==> src/rtl/micro_seq_pkg.sv <==
// Shared definitions for the micro-sequencer: sequencing opcodes and
// the bit positions of the status flags inside the cond vector.
package micro_seq_pkg;

  typedef enum logic [2:0] {
    OP_CONT  = 3'd0,
    OP_JMP   = 3'd1,
    OP_JCC   = 3'd2,
    OP_JNC   = 3'd3,
    OP_CALL  = 3'd4,
    OP_RET   = 3'd5,
    OP_LDCNT = 3'd6,
    OP_DJNZ  = 3'd7
  } seqOp_t;

  localparam int COND_Z = 0;
  localparam int COND_C = 1;
  localparam int COND_N = 2;
  localparam int COND_V = 3;

endpackage

==> src/rtl/micro_sequencer_return_stack.sv <==
// Return-address LIFO for subroutine call/return. Storage is registered,
// the top-of-stack value is read combinationally so a return can use it
// in the same cycle it is decoded. Push into a full stack and pop from an
// empty stack are ignored here; the caller flags those as errors.
module return_stack #(
  parameter int ANCHO = 8,
  parameter int DEPTH = 4
) (
  input  logic                     clk,
  input  logic                     rst,
  input  logic                     i_push,
  input  logic [ANCHO-1:0]         i_pushData,
  input  logic                     i_pop,
  output logic [ANCHO-1:0]         o_top,
  output logic [$clog2(DEPTH):0]   o_count,
  output logic                     o_full,
  output logic                     o_empty
);

  localparam int AW = $clog2(DEPTH);

  logic [ANCHO-1:0] r_mem [DEPTH];
  logic [AW:0]      r_count;
  logic [AW-1:0]    w_wrIdx;
  logic [AW-1:0]    w_rdIdx;
  logic             w_doPush;
  logic             w_doPop;

  assign w_wrIdx  = r_count[AW-1:0];
  assign w_rdIdx  = w_wrIdx - AW'(1);
  assign o_full   = (r_count == (AW+1)'(DEPTH));
  assign o_empty  = (r_count == '0);
  assign w_doPush = i_push && !o_full;
  assign w_doPop  = i_pop && !o_empty;
  assign o_top    = r_mem[w_rdIdx];
  assign o_count  = r_count;

  // Entry storage; contents are don't-care after reset so no reset here.
  always_ff @(posedge clk) begin
    if (rst && w_doPush) begin
      r_mem[w_wrIdx] <= i_pushData;
    end
  end

  // Occupancy counter: grows on push, shrinks on pop, cleared by reset.
  always_ff @(posedge clk) begin
    if (!rst) begin
      r_count <= '0;
    end else if (w_doPush) begin
      r_count <= r_count + (AW+1)'(1);
    end else if (w_doPop) begin
      r_count <= r_count - (AW+1)'(1);
    end
  end

endmodule

==> src/rtl/micro_sequencer.sv <==
// Next-address decision unit for the microprogram counter. Decodes the
// sequencing opcode every cycle and tells the counter whether to increment
// or to load a new address. Owns the hardware loop counter and the sticky
// stack error flag; the return addresses live in return_stack.
module micro_sequencer
  import micro_seq_pkg::*;
#(
  parameter int ANCHO = 8,
  parameter int DEPTH = 4,
  parameter int LCW   = 8
) (
  input  logic                   clk,
  input  logic                   rst,
  input  logic                   ready,
  input  logic [2:0]             op,
  input  logic [1:0]             cond_sel,
  input  logic [3:0]             cond,
  input  logic [ANCHO-1:0]       branch_addr,
  input  logic [ANCHO-1:0]       cuenta,
  output logic                   ld_c,
  output logic [ANCHO-1:0]       load_addr,
  output logic [$clog2(DEPTH):0] sp,
  output logic                   err
);

  logic [LCW-1:0]   r_loopCount;
  logic             r_err;
  logic [LCW-1:0]   w_loopMinus;
  logic             w_condBit;
  logic [ANCHO-1:0] w_retAddr;
  logic [ANCHO-1:0] w_top;
  logic             w_full;
  logic             w_empty;
  logic             w_push;
  logic             w_pop;
  logic             w_errSet;
  logic             w_lcLoad;
  logic             w_lcDec;

  assign w_condBit   = cond[cond_sel];
  assign w_retAddr   = cuenta + ANCHO'(1);
  assign w_loopMinus = r_loopCount - LCW'(1);
  assign err         = r_err;

  return_stack #(
    .ANCHO(ANCHO),
    .DEPTH(DEPTH)
  ) uStack (
    .clk        (clk),
    .rst        (rst),
    .i_push     (w_push),
    .i_pushData (w_retAddr),
    .i_pop      (w_pop),
    .o_top      (w_top),
    .o_count    (sp),
    .o_full     (w_full),
    .o_empty    (w_empty)
  );

  // Opcode decode: counter control plus the state-update strobes.
  always_comb begin
    ld_c      = 1'b0;
    load_addr = '0;
    w_push    = 1'b0;
    w_pop     = 1'b0;
    w_errSet  = 1'b0;
    w_lcLoad  = 1'b0;
    w_lcDec   = 1'b0;
    if (rst) begin
      if (!ready) begin
        ld_c      = 1'b1;
        load_addr = cuenta;
      end else begin
        case (seqOp_t'(op))
          OP_CONT: begin
            ld_c = 1'b0;
          end
          OP_JMP: begin
            ld_c      = 1'b1;
            load_addr = branch_addr;
          end
          OP_JCC: begin
            if (w_condBit) begin
              ld_c      = 1'b1;
              load_addr = branch_addr;
            end
          end
          OP_JNC: begin
            if (!w_condBit) begin
              ld_c      = 1'b1;
              load_addr = branch_addr;
            end
          end
          OP_CALL: begin
            if (w_full) begin
              w_errSet = 1'b1;
            end else begin
              w_push    = 1'b1;
              ld_c      = 1'b1;
              load_addr = branch_addr;
            end
          end
          OP_RET: begin
            ld_c = 1'b1;
            if (w_empty) begin
              w_errSet = 1'b1;
            end else begin
              w_pop     = 1'b1;
              load_addr = w_top;
            end
          end
          OP_LDCNT: begin
            w_lcLoad = 1'b1;
          end
          OP_DJNZ: begin
            if (r_loopCount != '0) begin
              w_lcDec = 1'b1;
              if (w_loopMinus != '0) begin
                ld_c      = 1'b1;
                load_addr = branch_addr;
              end
            end
          end
          default: begin
            ld_c = 1'b0;
          end
        endcase
      end
    end
  end

  // Loop counter and sticky error flag; only reset clears the flag.
  always_ff @(posedge clk) begin
    if (!rst) begin
      r_loopCount <= '0;
      r_err       <= 1'b0;
    end else begin
      if (w_errSet) begin
        r_err <= 1'b1;
      end
      if (w_lcLoad) begin
        r_loopCount <= branch_addr[LCW-1:0];
      end else if (w_lcDec) begin
        r_loopCount <= w_loopMinus;
      end
    end
  end

endmodule

==> config.mk <==
export PLATFORM = ihp-sg13g2
export DESIGN_NAME = micro_sequencer
export DESIGN_NICKNAME = d
export VERILOG_FILES = /design/src/rtl/micro_seq_pkg.sv /design/src/rtl/micro_sequencer_return_stack.sv /design/src/rtl/micro_sequencer.sv
export SDC_FILE = /design/constraint.sdc
export NUM_CORES = 1
export LEC_CHECK = 0
export BUFFER_PORTS_ARGS = -buffer_cell sg13g2_buf_2
export CELL_PAD_IN_SITES_DETAIL_PLACEMENT = 1
export CELL_PAD_IN_SITES_GLOBAL_PLACEMENT = 2
export CORE_UTILIZATION = 35
export CTS_CLUSTER_SIZE = 4
export DETAILED_ROUTE_END_ITERATION = 8
export PLACE_DENSITY_LB_ADDON = 0.2
export SLEW_MARGIN = 20
export SYNTH_ARGS = -nofsm -noshare
export SYNTH_HDL_FRONTEND = slang
export SYNTH_SLANG_ARGS = --single-unit
export TNS_END_PERCENT = 30
==> constraint.sdc <==
create_clock -name clk -period 1.8 [get_ports clk]
set_input_delay 0.54 -clock clk [delete_from_list [all_inputs] [get_ports clk]]
set_output_delay 0.54 -clock clk [all_outputs]
set_load 0.01 [all_outputs]
==> results of run 1 <==
==> routing by layer <==
metal | GRT usage | up-vias | wire length [um]
Metal4 | 0 | 2 | 95
Metal1 | - | 1287 | -
Metal3 | 0.104 | 20 | 4910
Metal2 | 0.170 | 1108 | 6010
Metal5 | 0 | - | 5
==> per-stage QoR <==
stage / std cells / setup WS (ns) / instance area, sq um
global route: 424 / -0.387 / 6060
CTS: 424 / -0.322 / 6060
floorplan: 336 / -0.0541 / 5200
finish: 424 / -0.311 / 6060
detailed placement: 407 / -0.334 / 5840
global placement: 407 / -0.323 / 5840
==> area by class of cell <==
class,instances,area (sq um),area share
flip-flops and latches,44,2160,0.356
clock inverters,4,21.8,0.00359
inverters,17,98.0,0.0162
tie cells,44,319,0.0527
clock buffers,9,131,0.0216
repair buffers,91,878,0.145
multi-input cells,215,2460,0.406
==> where the power goes <==
| group | total, mW | internal, mW | switching (mW) |
|---|---|---|---|
| Clock | 0.422 | 0.190 | 0.232 |
| Combinational | 0.279 | 0.133 | 0.147 |
| Sequential | 1.45 | 1.42 | 0.0297 |
==> worst max-delay path, delay by kind of cell <==
family	cells	cell delay, ns
buffers and inverters	3	0.26
AOI/OAI and AO/OA	2	0.24
muxes	1	0.22
and+or+nand+nor	1	0.21
xor gates and xnor gates	1	0.10
==> synth_stat cells (2+ instances only) <==
cell      count  area (sq um)
dfrbpq_1     44          2160
o21ai_1      43           390
nand2_1      29           210
inv_1        16          87.1
nor2_1       16           116
a21oi_1      13           118
a21o_1       12           152
nor2_2       11           120
nor3_1       10          90.7
mux4_1        9           343
or2_1         9          81.6
buf_1         7          50.8
nand4_1       7          76.2
a21oi_2       6          87.1
a22oi_1       6          65.1
mux2_1        6           109
nand3_1       6          54.4
xnor2_1       6          87.1
xor2_1        5          72.6
buf_2         4          36.3
and2_1        3          27.2
buf_4         3          43.5
nor4_2        3          65.3
buf_8         2          47.2
nand2b_2      2          29.0
nand3b_1      2          25.4
nor2b_1       2          18.1
or3_1         2          25.4
or4_1         2          29.0
==> sequential cells by signal, summed over array words and instances (netlist names) <==
register        flops
err                 1
r_loopCount         8
uStack.o_count      3
uStack.r_mem       32
==> cells by family after synthesis <==
kind of cell / synth area share
xor+xnor: 0.0326
simple gates: 0.207
mux: 0.0924
compound gates: 0.169
flops: 0.441
other cells: 0.00148
buf+inv: 0.0564
==> worst paths after layout <==
check / end / slack (ns) / depth (start not counted)
max: load_addr[4] / -0.31 / 8
min: uStack.r_mem[3][7]$_DFFE_PP_ / 0.29 / 2
max reg2reg: uStack.r_mem[3][7]$_DFFE_PP_ / 0.54 / 4
min reg2reg: uStack.r_mem[3][7]$_DFFE_PP_ / 0.29 / 2
==> timing repair <==
action                                  4_1_cts  5_1_grt
cloned                                        0        0
endpoints found under the setup margin        9        9
endpoints found under the hold margin         0        0
setup buffers                                 4        0
resized for setup                             3        1
pin swaps                                     1        0
==> run metrics, run 1 <==
number of primary I/O pins=41; slew at the pin closest to its max-slew limit=0.320 ns; failing checks=negative setup slack; number of standard-cell rows in the floorplan=30; pin count of the biggest net entering global routing=9; most used cells in the layout excluding fill and tap cells=buf_2, dfrbpq_1, tiehi, o21ai_1, buf_1; top_reg_cell synth=dfrbpq_1; Initial Util=0.367; remaining max-slew budget at the tightest pin=0.872; type of origin of the critical path=input port; number of global-route vias before repair=2634; GRT Resource Usage Total=0.0666; Max Fclk=474 MHz; sum of routed wire length over all layers=11000 um; TritonRoute pass-1 iters=4; largest driver fanout on the critical path=5; Cell Pwr Density=355 nW/um^2; post-DR vias/cell=5.70; H-tree levels=3; total clock buffers created by CTS=9; worst hold margin=0.288 ns; sequential share of the synthesized area=0.441; outcome=finished with violations; yosys synthesis warning count=1; worst vdd rail ir drop=3280 uV; most frequent standard cell in the layout excluding fill and tap cells=buf_2; pins over their fanout limit=0; maximum number of buffers from clock root to sink=2; die outline width=153 um; drc violations=0; Setup CP Type=input port to output pin; RSZ-0062 raised after global routing=yes; final count of pins violating max slew=0; number of hold-slack violations in the final timing report=0; Chip Height=153 um; total of flip-flops plus latches after synthesis=44; clock period minus final worst setup slack=2.11 ns; Core Box Area=13300 sq um; final global-route overflow total=0; post-synthesis cell count=293; IO buf count=40; insertion delay of the later-clocked pin in the worst-skew pair=0.24 ns; Detail Placement HPWL=8740 um; CTS tree=built; first-pass GRT wire length=17400 um; crit path DAT=1.57 ns; CTS root buf=buf_4; clock transition at the register clock pins on the worst setup and hold paths after CTS=0.04 ns; post-layout util=0.455; reported max-cap violation count=0; Antenna Violating Nets Remaining=0; setup TNS=-2.63 ns; final worst slack=-0.311 ns; global placement routability congestion=0.479; worst r2r src=uStack.o_count[1]$_SDFFE_PN0P_; count of hold-fix buffers inserted at cts=0; total power of the final layout=2.15 mW; standby leakage power=441 nW; Hold Crit Class=flop to flop; required arrival time at the worst endpoint=1.26 ns; initial antenna violation count=0; Die ar.=23500 sq um; fraction of layout cells with a size suffix above 1=0.203; number of tap cells added at floorplan=0; number of distinct library cell variants in the gate-level netlist after synthesis=36; first element of the critical path=cond_sel[0]; period utilisation layout=1.17; drt wl/cell=26.0 um; vias after detailed routing=2417; critical path's largest stage delay=0.22 ns; Ant. Diodes=0; clock sinks=44; synthesis-to-layout area growth=23.9%; Synth Area per Inst=16.7 sq um; Clock Skew=0.00798 ns; Critical Path Slowest Stage Cell=mux4_1; Setup violations, final=9; Critical Path End Type=output pin; drt initial violations=100; hold_sp=uStack.r_mem[3][7]$_DFFE_PP_; area of the mapped netlist=4890 sq um; cell-by-cell trace of the critical path=buf_16, mux4_1, xnor2_1, a221oi_1, nor2b_2, buf_8, o21ai_1, buf_2; Filler Cell Count=955; net total in the final layout=450
(Power assumes the default switching activity.)
==> run 2: changes to the inputs <==
--- a/config.mk
+++ b/config.mk
@@ -6,8 +6,8 @@
 export NUM_CORES = 1
 export LEC_CHECK = 0
 export BUFFER_PORTS_ARGS = -buffer_cell sg13g2_buf_2
-export CELL_PAD_IN_SITES_DETAIL_PLACEMENT = 1
-export CELL_PAD_IN_SITES_GLOBAL_PLACEMENT = 2
+export CELL_PAD_IN_SITES_DETAIL_PLACEMENT = 0
+export CELL_PAD_IN_SITES_GLOBAL_PLACEMENT = 1
 export CORE_UTILIZATION = 35
 export CTS_CLUSTER_SIZE = 4
 export DETAILED_ROUTE_END_ITERATION = 8
==> run metrics, run 2 (synthesis results as in run 1) <==
period utilisation layout=1.17; Clock Skew=0.00828 ns; total clock buffers created by CTS=9; slew at the pin closest to its max-slew limit=0.295 ns; setup TNS=-2.44 ns; type of origin of the critical path=input port; worst vdd rail ir drop=5760 uV; first element of the critical path=cond_sel[0]; RSZ-0062 raised after global routing=yes; Post-Place Worst Slack=-0.331 ns; remaining max-slew budget at the tightest pin=0.883; net total in the final layout=445; drc violations=0; CTS tree=built; clock sinks=44; final count of pins violating max slew=0; final global-route overflow total=0; count of hold-fix buffers inserted at cts=0; area after detailed placement=5820 sq um; GRT busiest layer=Metal2; sum of routed wire length over all layers=10100 um; Initial Util=0.367; CTS root buf=buf_4; maximum number of buffers from clock root to sink=2; outcome=finished with violations; final cell count without fillers=419; standby leakage power=478 nW; Core Box Area=13300 sq um; GR Util Metal2=0.149; global placement routability congestion=0.474; reported max-cap violation count=0; initial antenna violation count=0; Metal3 demand-to-capacity share in global routing=0.0986; Setup violations, final=9; drt initial violations=135; Ant. Diodes=0; insertion delay of the later-clocked pin in the worst-skew pair=0.24 ns; # placed instances=405; most used cells in the layout excluding fill and tap cells=dfrbpq_1, tiehi, o21ai_1, buf_2, buf_1; post-layout util=0.452; TritonRoute pass-1 iters=4; Metal4 demand-to-capacity share in global routing=0.00116; number of standard-cell rows in the floorplan=30; Die ar.=23500 sq um; number of tap cells added at floorplan=0; clock period minus final worst setup slack=2.11 ns; pin count of the biggest net entering global routing=9; Critical Path Slowest Stage Cell=mux4_1; final worst slack=-0.315 ns; cell-by-cell trace of the critical path=buf_16, mux4_1, xnor2_1, a221oi_1, nor2b_2, buf_2, o21ai_1, buf_2; Setup CP Type=input port to output pin; register ranked first by flip-flop count=uStack.r_mem; largest driver fanout on the critical path=4; crit path DAT=1.57 ns; H-tree levels=3; Cell Pwr Density=355 nW/um^2; Antenna Violating Nets Remaining=0; post-DR vias/cell=5.68; max reg flops=32; required arrival time at the worst endpoint=1.26 ns; Critical Path End Type=output pin; number of primary I/O pins=41; fraction of layout cells with a size suffix above 1=0.200; Hold Crit Class=flop to flop; critical path's largest stage delay=0.22 ns; first-pass GRT wire length=15900 um; number of global-route vias before repair=2540; Detail Placement HPWL=8000 um; hold_sp=uStack.r_mem[3][5]$_DFFE_PP_; worst hold margin=0.287 ns; die outline width=153 um; cell area after layout=6020 sq um; pins over their fanout limit=0; number of hold-slack violations in the final timing report=0; most used cell along the critical path=buf_2; failing checks=negative setup slack; clock transition at the register clock pins on the worst setup and hold paths after CTS=0.04 ns; worst r2r src=uStack.o_count[1]$_SDFFE_PN0P_; synthesis-to-layout area growth=23.1%; Max Fclk=473 MHz; Chip Height=153 um; total power of the final layout=2.14 mW; GRT Resource Usage Total=0.0608; IO buf count=40; vias after detailed routing=2379; drt wl/cell=24.2 um
==> run 2: changes by cell type in the layout (fill, tap and decap cells not counted), sizes merged <==
cell / delta
buf: -5
==> run 2: critical path: cells and delay by family <==
| kind | cells | cell delay (ns) |
|---|---|---|
| and+or+nand+nor | 1 | 0.19 |
| buffers and inverters | 3 | 0.27 |
| xor gates and xnor gates | 1 | 0.10 |
| muxes | 1 | 0.22 |
| AOI/OAI and AO/OA | 2 | 0.26 |
==> run 2: per-layer routing <==
metal / routed length (um) / part of all wire / up-vias
Metal1: - / - / 1282
Metal5: 0 / 0 / -
Metal4: 185 / 0.018 / 0
Metal3: 4610 / 0.46 / 25
Metal2: 5330 / 0.53 / 1072
==> run 2: final timing paths <==
kind / endpoint / slack (ns) / cells past startpoint
worst max-delay path: load_addr[3] / -0.31 / 8
worst min-delay path: uStack.r_mem[3][5]$_DFFE_PP_ / 0.29 / 2
worst max register to register: uStack.r_mem[0][3]$_DFFE_PP_ / 0.61 / 7
worst min register to register: uStack.r_mem[3][5]$_DFFE_PP_ / 0.29 / 2
==> run 2: power breakdown <==
part / internal [mW] / switching (mW) / total [mW]
combinational: 0.128 / 0.138 / 0.267
clock: 0.190 / 0.232 / 0.423
sequential: 1.42 / 0.0300 / 1.45
==> run 2: repair_timing <==
action	in CTS	in global routing
gates cloned	0	0
gates resized for setup	3	0
setup endpoints to repair	9	9
pin swaps	1	0
setup buffers	0	1
==> run 2: area by class of cell <==
type                    count  area, sq um
fillers                   843         7310
inverters                  17         98.0
clock inverters             4         21.8
clock buffers               9          131
repair buffers             86          838
multi-input cells         215         2460
flip-flops and latches     44         2160
tie cells                  44          319
==> run 3: changes to the inputs <==
--- a/config.mk
+++ b/config.mk
@@ -5,6 +5,7 @@
 export SDC_FILE = /design/constraint.sdc
 export NUM_CORES = 1
 export LEC_CHECK = 0
+export ABC_CLOCK_PERIOD_IN_PS = 1800
 export BUFFER_PORTS_ARGS = -buffer_cell sg13g2_buf_2
 export CELL_PAD_IN_SITES_DETAIL_PLACEMENT = 0
 export CELL_PAD_IN_SITES_GLOBAL_PLACEMENT = 1
@@ -12,6 +13,7 @@
 export CTS_CLUSTER_SIZE = 4
 export DETAILED_ROUTE_END_ITERATION = 8
 export PLACE_DENSITY_LB_ADDON = 0.2
+export RECOVER_POWER = 50
 export SLEW_MARGIN = 20
 export SYNTH_ARGS = -nofsm -noshare
 export SYNTH_HDL_FRONTEND = slang
==> run metrics, run 3 (synthesis results as in run 1) <==
Critical Path End Type=output pin; drt wl/cell=24.1 um; largest driver fanout on the critical path=4; Critical Path Slowest Stage Cell=mux4_1; count of buffer and inverter cells on the critical path=3; net total in the final layout=445; clock period minus final worst setup slack=2.11 ns; Filler Cell Count=848; Setup CP Type=input port to output pin; initial antenna violation count=0; max reg flops=32; Max Fclk=474 MHz; CTS tree=built; vias after detailed routing=2402; total clock buffers created by CTS=9; sum of routed wire length over all layers=10100 um; slew at the pin closest to its max-slew limit=0.291 ns; Die ar.=23500 sq um; highest metal layer used by the detailed router=Metal4; cell-by-cell trace of the critical path=buf_16, mux4_1, xnor2_1, a221oi_1, nor2b_2, buf_2, o21ai_1, buf_2; first-pass GRT wire length=15900 um; clock power share=0.198; final count of pins violating max slew=0; final global-route overflow total=0; clock sinks=44; outcome=finished with violations; Cell Pwr Density=359 nW/um^2; Core Box Area=13300 sq um; IO buf count=40; Initial Util=0.367; number of primary I/O pins=41; Pint=1.73 mW; fraction of layout cells with a size suffix above 1=0.167; Antenna Violating Nets Remaining=0; GRT Resource Usage Total=0.0608; family with the most delay on the worst path=buffers and inverters; standby leakage power=480 nW; FF+latch area=2160 sq um; number of tap cells added at floorplan=0; # placed instances=405; number of global-route vias before repair=2540; insertion delay of the later-clocked pin in the worst-skew pair=0.24 ns; final worst slack=-0.311 ns; number of hold-slack violations in the final timing report=0; part of the total power dissipated in sequential elements=0.679; maximum number of buffers from clock root to sink=2; remaining max-slew budget at the tightest pin=0.884; crit path DAT=1.57 ns; register ranked first by flip-flop count=uStack.r_mem; Routed Metal4 length=207 um; H-tree levels=3; Setup violations, final=9; worst vdd rail ir drop=5770 uV; Hold Crit Class=flop to flop; setup TNS=-2.41 ns; number of standard-cell rows in the floorplan=30; part of the total power dissipated in combinational logic=0.123; pin count of the biggest net entering global routing=9; global placement routability congestion=0.474; drc violations=0; TritonRoute pass-1 iters=4; most used cell along the critical path=buf_2; post-layout util=0.446; Metal3 WL=4610 um; pins over their fanout limit=0; post-DR vias/cell=5.73; Chip Height=153 um; required arrival time at the worst endpoint=1.26 ns; sw frac=0.187; synthesis-to-layout area growth=21.6%; most used cells in the layout excluding fill and tap cells=dfrbpq_1, tiehi, o21ai_1, buf_1, buf_2; critical path's largest stage delay=0.22 ns; CTS root buf=buf_4; worst hold margin=0.287 ns; Detail Placement HPWL=8000 um; final cell count without fillers=419; drt initial violations=152; Clock Skew=0.00919 ns; switching pwr=0.398 mW; type of origin of the critical path=input port; clock transition at the register clock pins on the worst setup and hold paths after CTS=0.04 ns; area used by multi-input combinational logic=2420 sq um; reported max-cap violation count=0; total power of the final layout=2.13 mW; die outline width=153 um; failing checks=negative setup slack; period utilisation layout=1.17; wl on Metal2=5300 um; RSZ-0062 raised after global routing=yes; Ant. Diodes=0
## run 3: cell types whose count changed in the layout (fill, tap and decap cells not counted), sizes merged
cell,change
buf,-1
dlygate4sd2,+1
## run 3: timing repair
action / CTS / global route
endpoints found under the setup margin: 9 / 9
hold buffers: 0 / 0
gates resized for setup: 3 / 0
pin swaps: 1 / 0
setup buffers: 0 / 1
## run 3: power by group through the flow
stage,Sequential (mW),Clock [mW],Combinational [mW]
floorplan,1.46,0,0.168
global placement,1.47,0,0.259
detailed placement,1.47,0,0.259
CTS,1.45,0.436,0.265
global route,1.45,0.480,0.293
finish,1.45,0.423,0.262
## run 3: stage by stage
step                worst slack [ns]  area [sq um]
floorplan                    -0.0541          5200
CTS                           -0.316          6010
detailed placement            -0.331          5820
global route                  -0.397          5950
global placement              -0.316          5820
finish                        -0.311          5950
## run 3: area by class of cell
cell class              count  area share
clock inverters             4     0.00366
inverters                  17      0.0165
tie cells                  44      0.0537
flip-flops and latches     44       0.362
repair buffers             86       0.135
multi-input cells         215       0.407
clock buffers               9      0.0220
## run 3: tightest hold or removal path, stage by stage, from the launching register on
cell and delay, ns:
dfrbpq_1 0.18, nand2_1 0.03, o21ai_1 0.04
## run 3: per-layer routing
metal,vias up,global-route usage
Metal2,1096,0.149
Metal4,0,0.00116
Metal5,-,0
Metal3,26,0.0986
Metal1,1280,-
## run 3: final timing paths
path	to	slack (ns)	depth (start not counted)	from
worst max-delay path	load_addr[3]	-0.31	8	cond_sel[0]
worst min-delay path	uStack.r_mem[3][5]$_DFFE_PP_	0.29	2	uStack.r_mem[3][5]$_DFFE_PP_
worst max register to register	uStack.r_mem[1][3]$_DFFE_PP_	0.39	7	uStack.o_count[0]$_SDFFE_PN0P_
worst min register to register	uStack.r_mem[3][5]$_DFFE_PP_	0.29	2	uStack.r_mem[3][5]$_DFFE_PP_
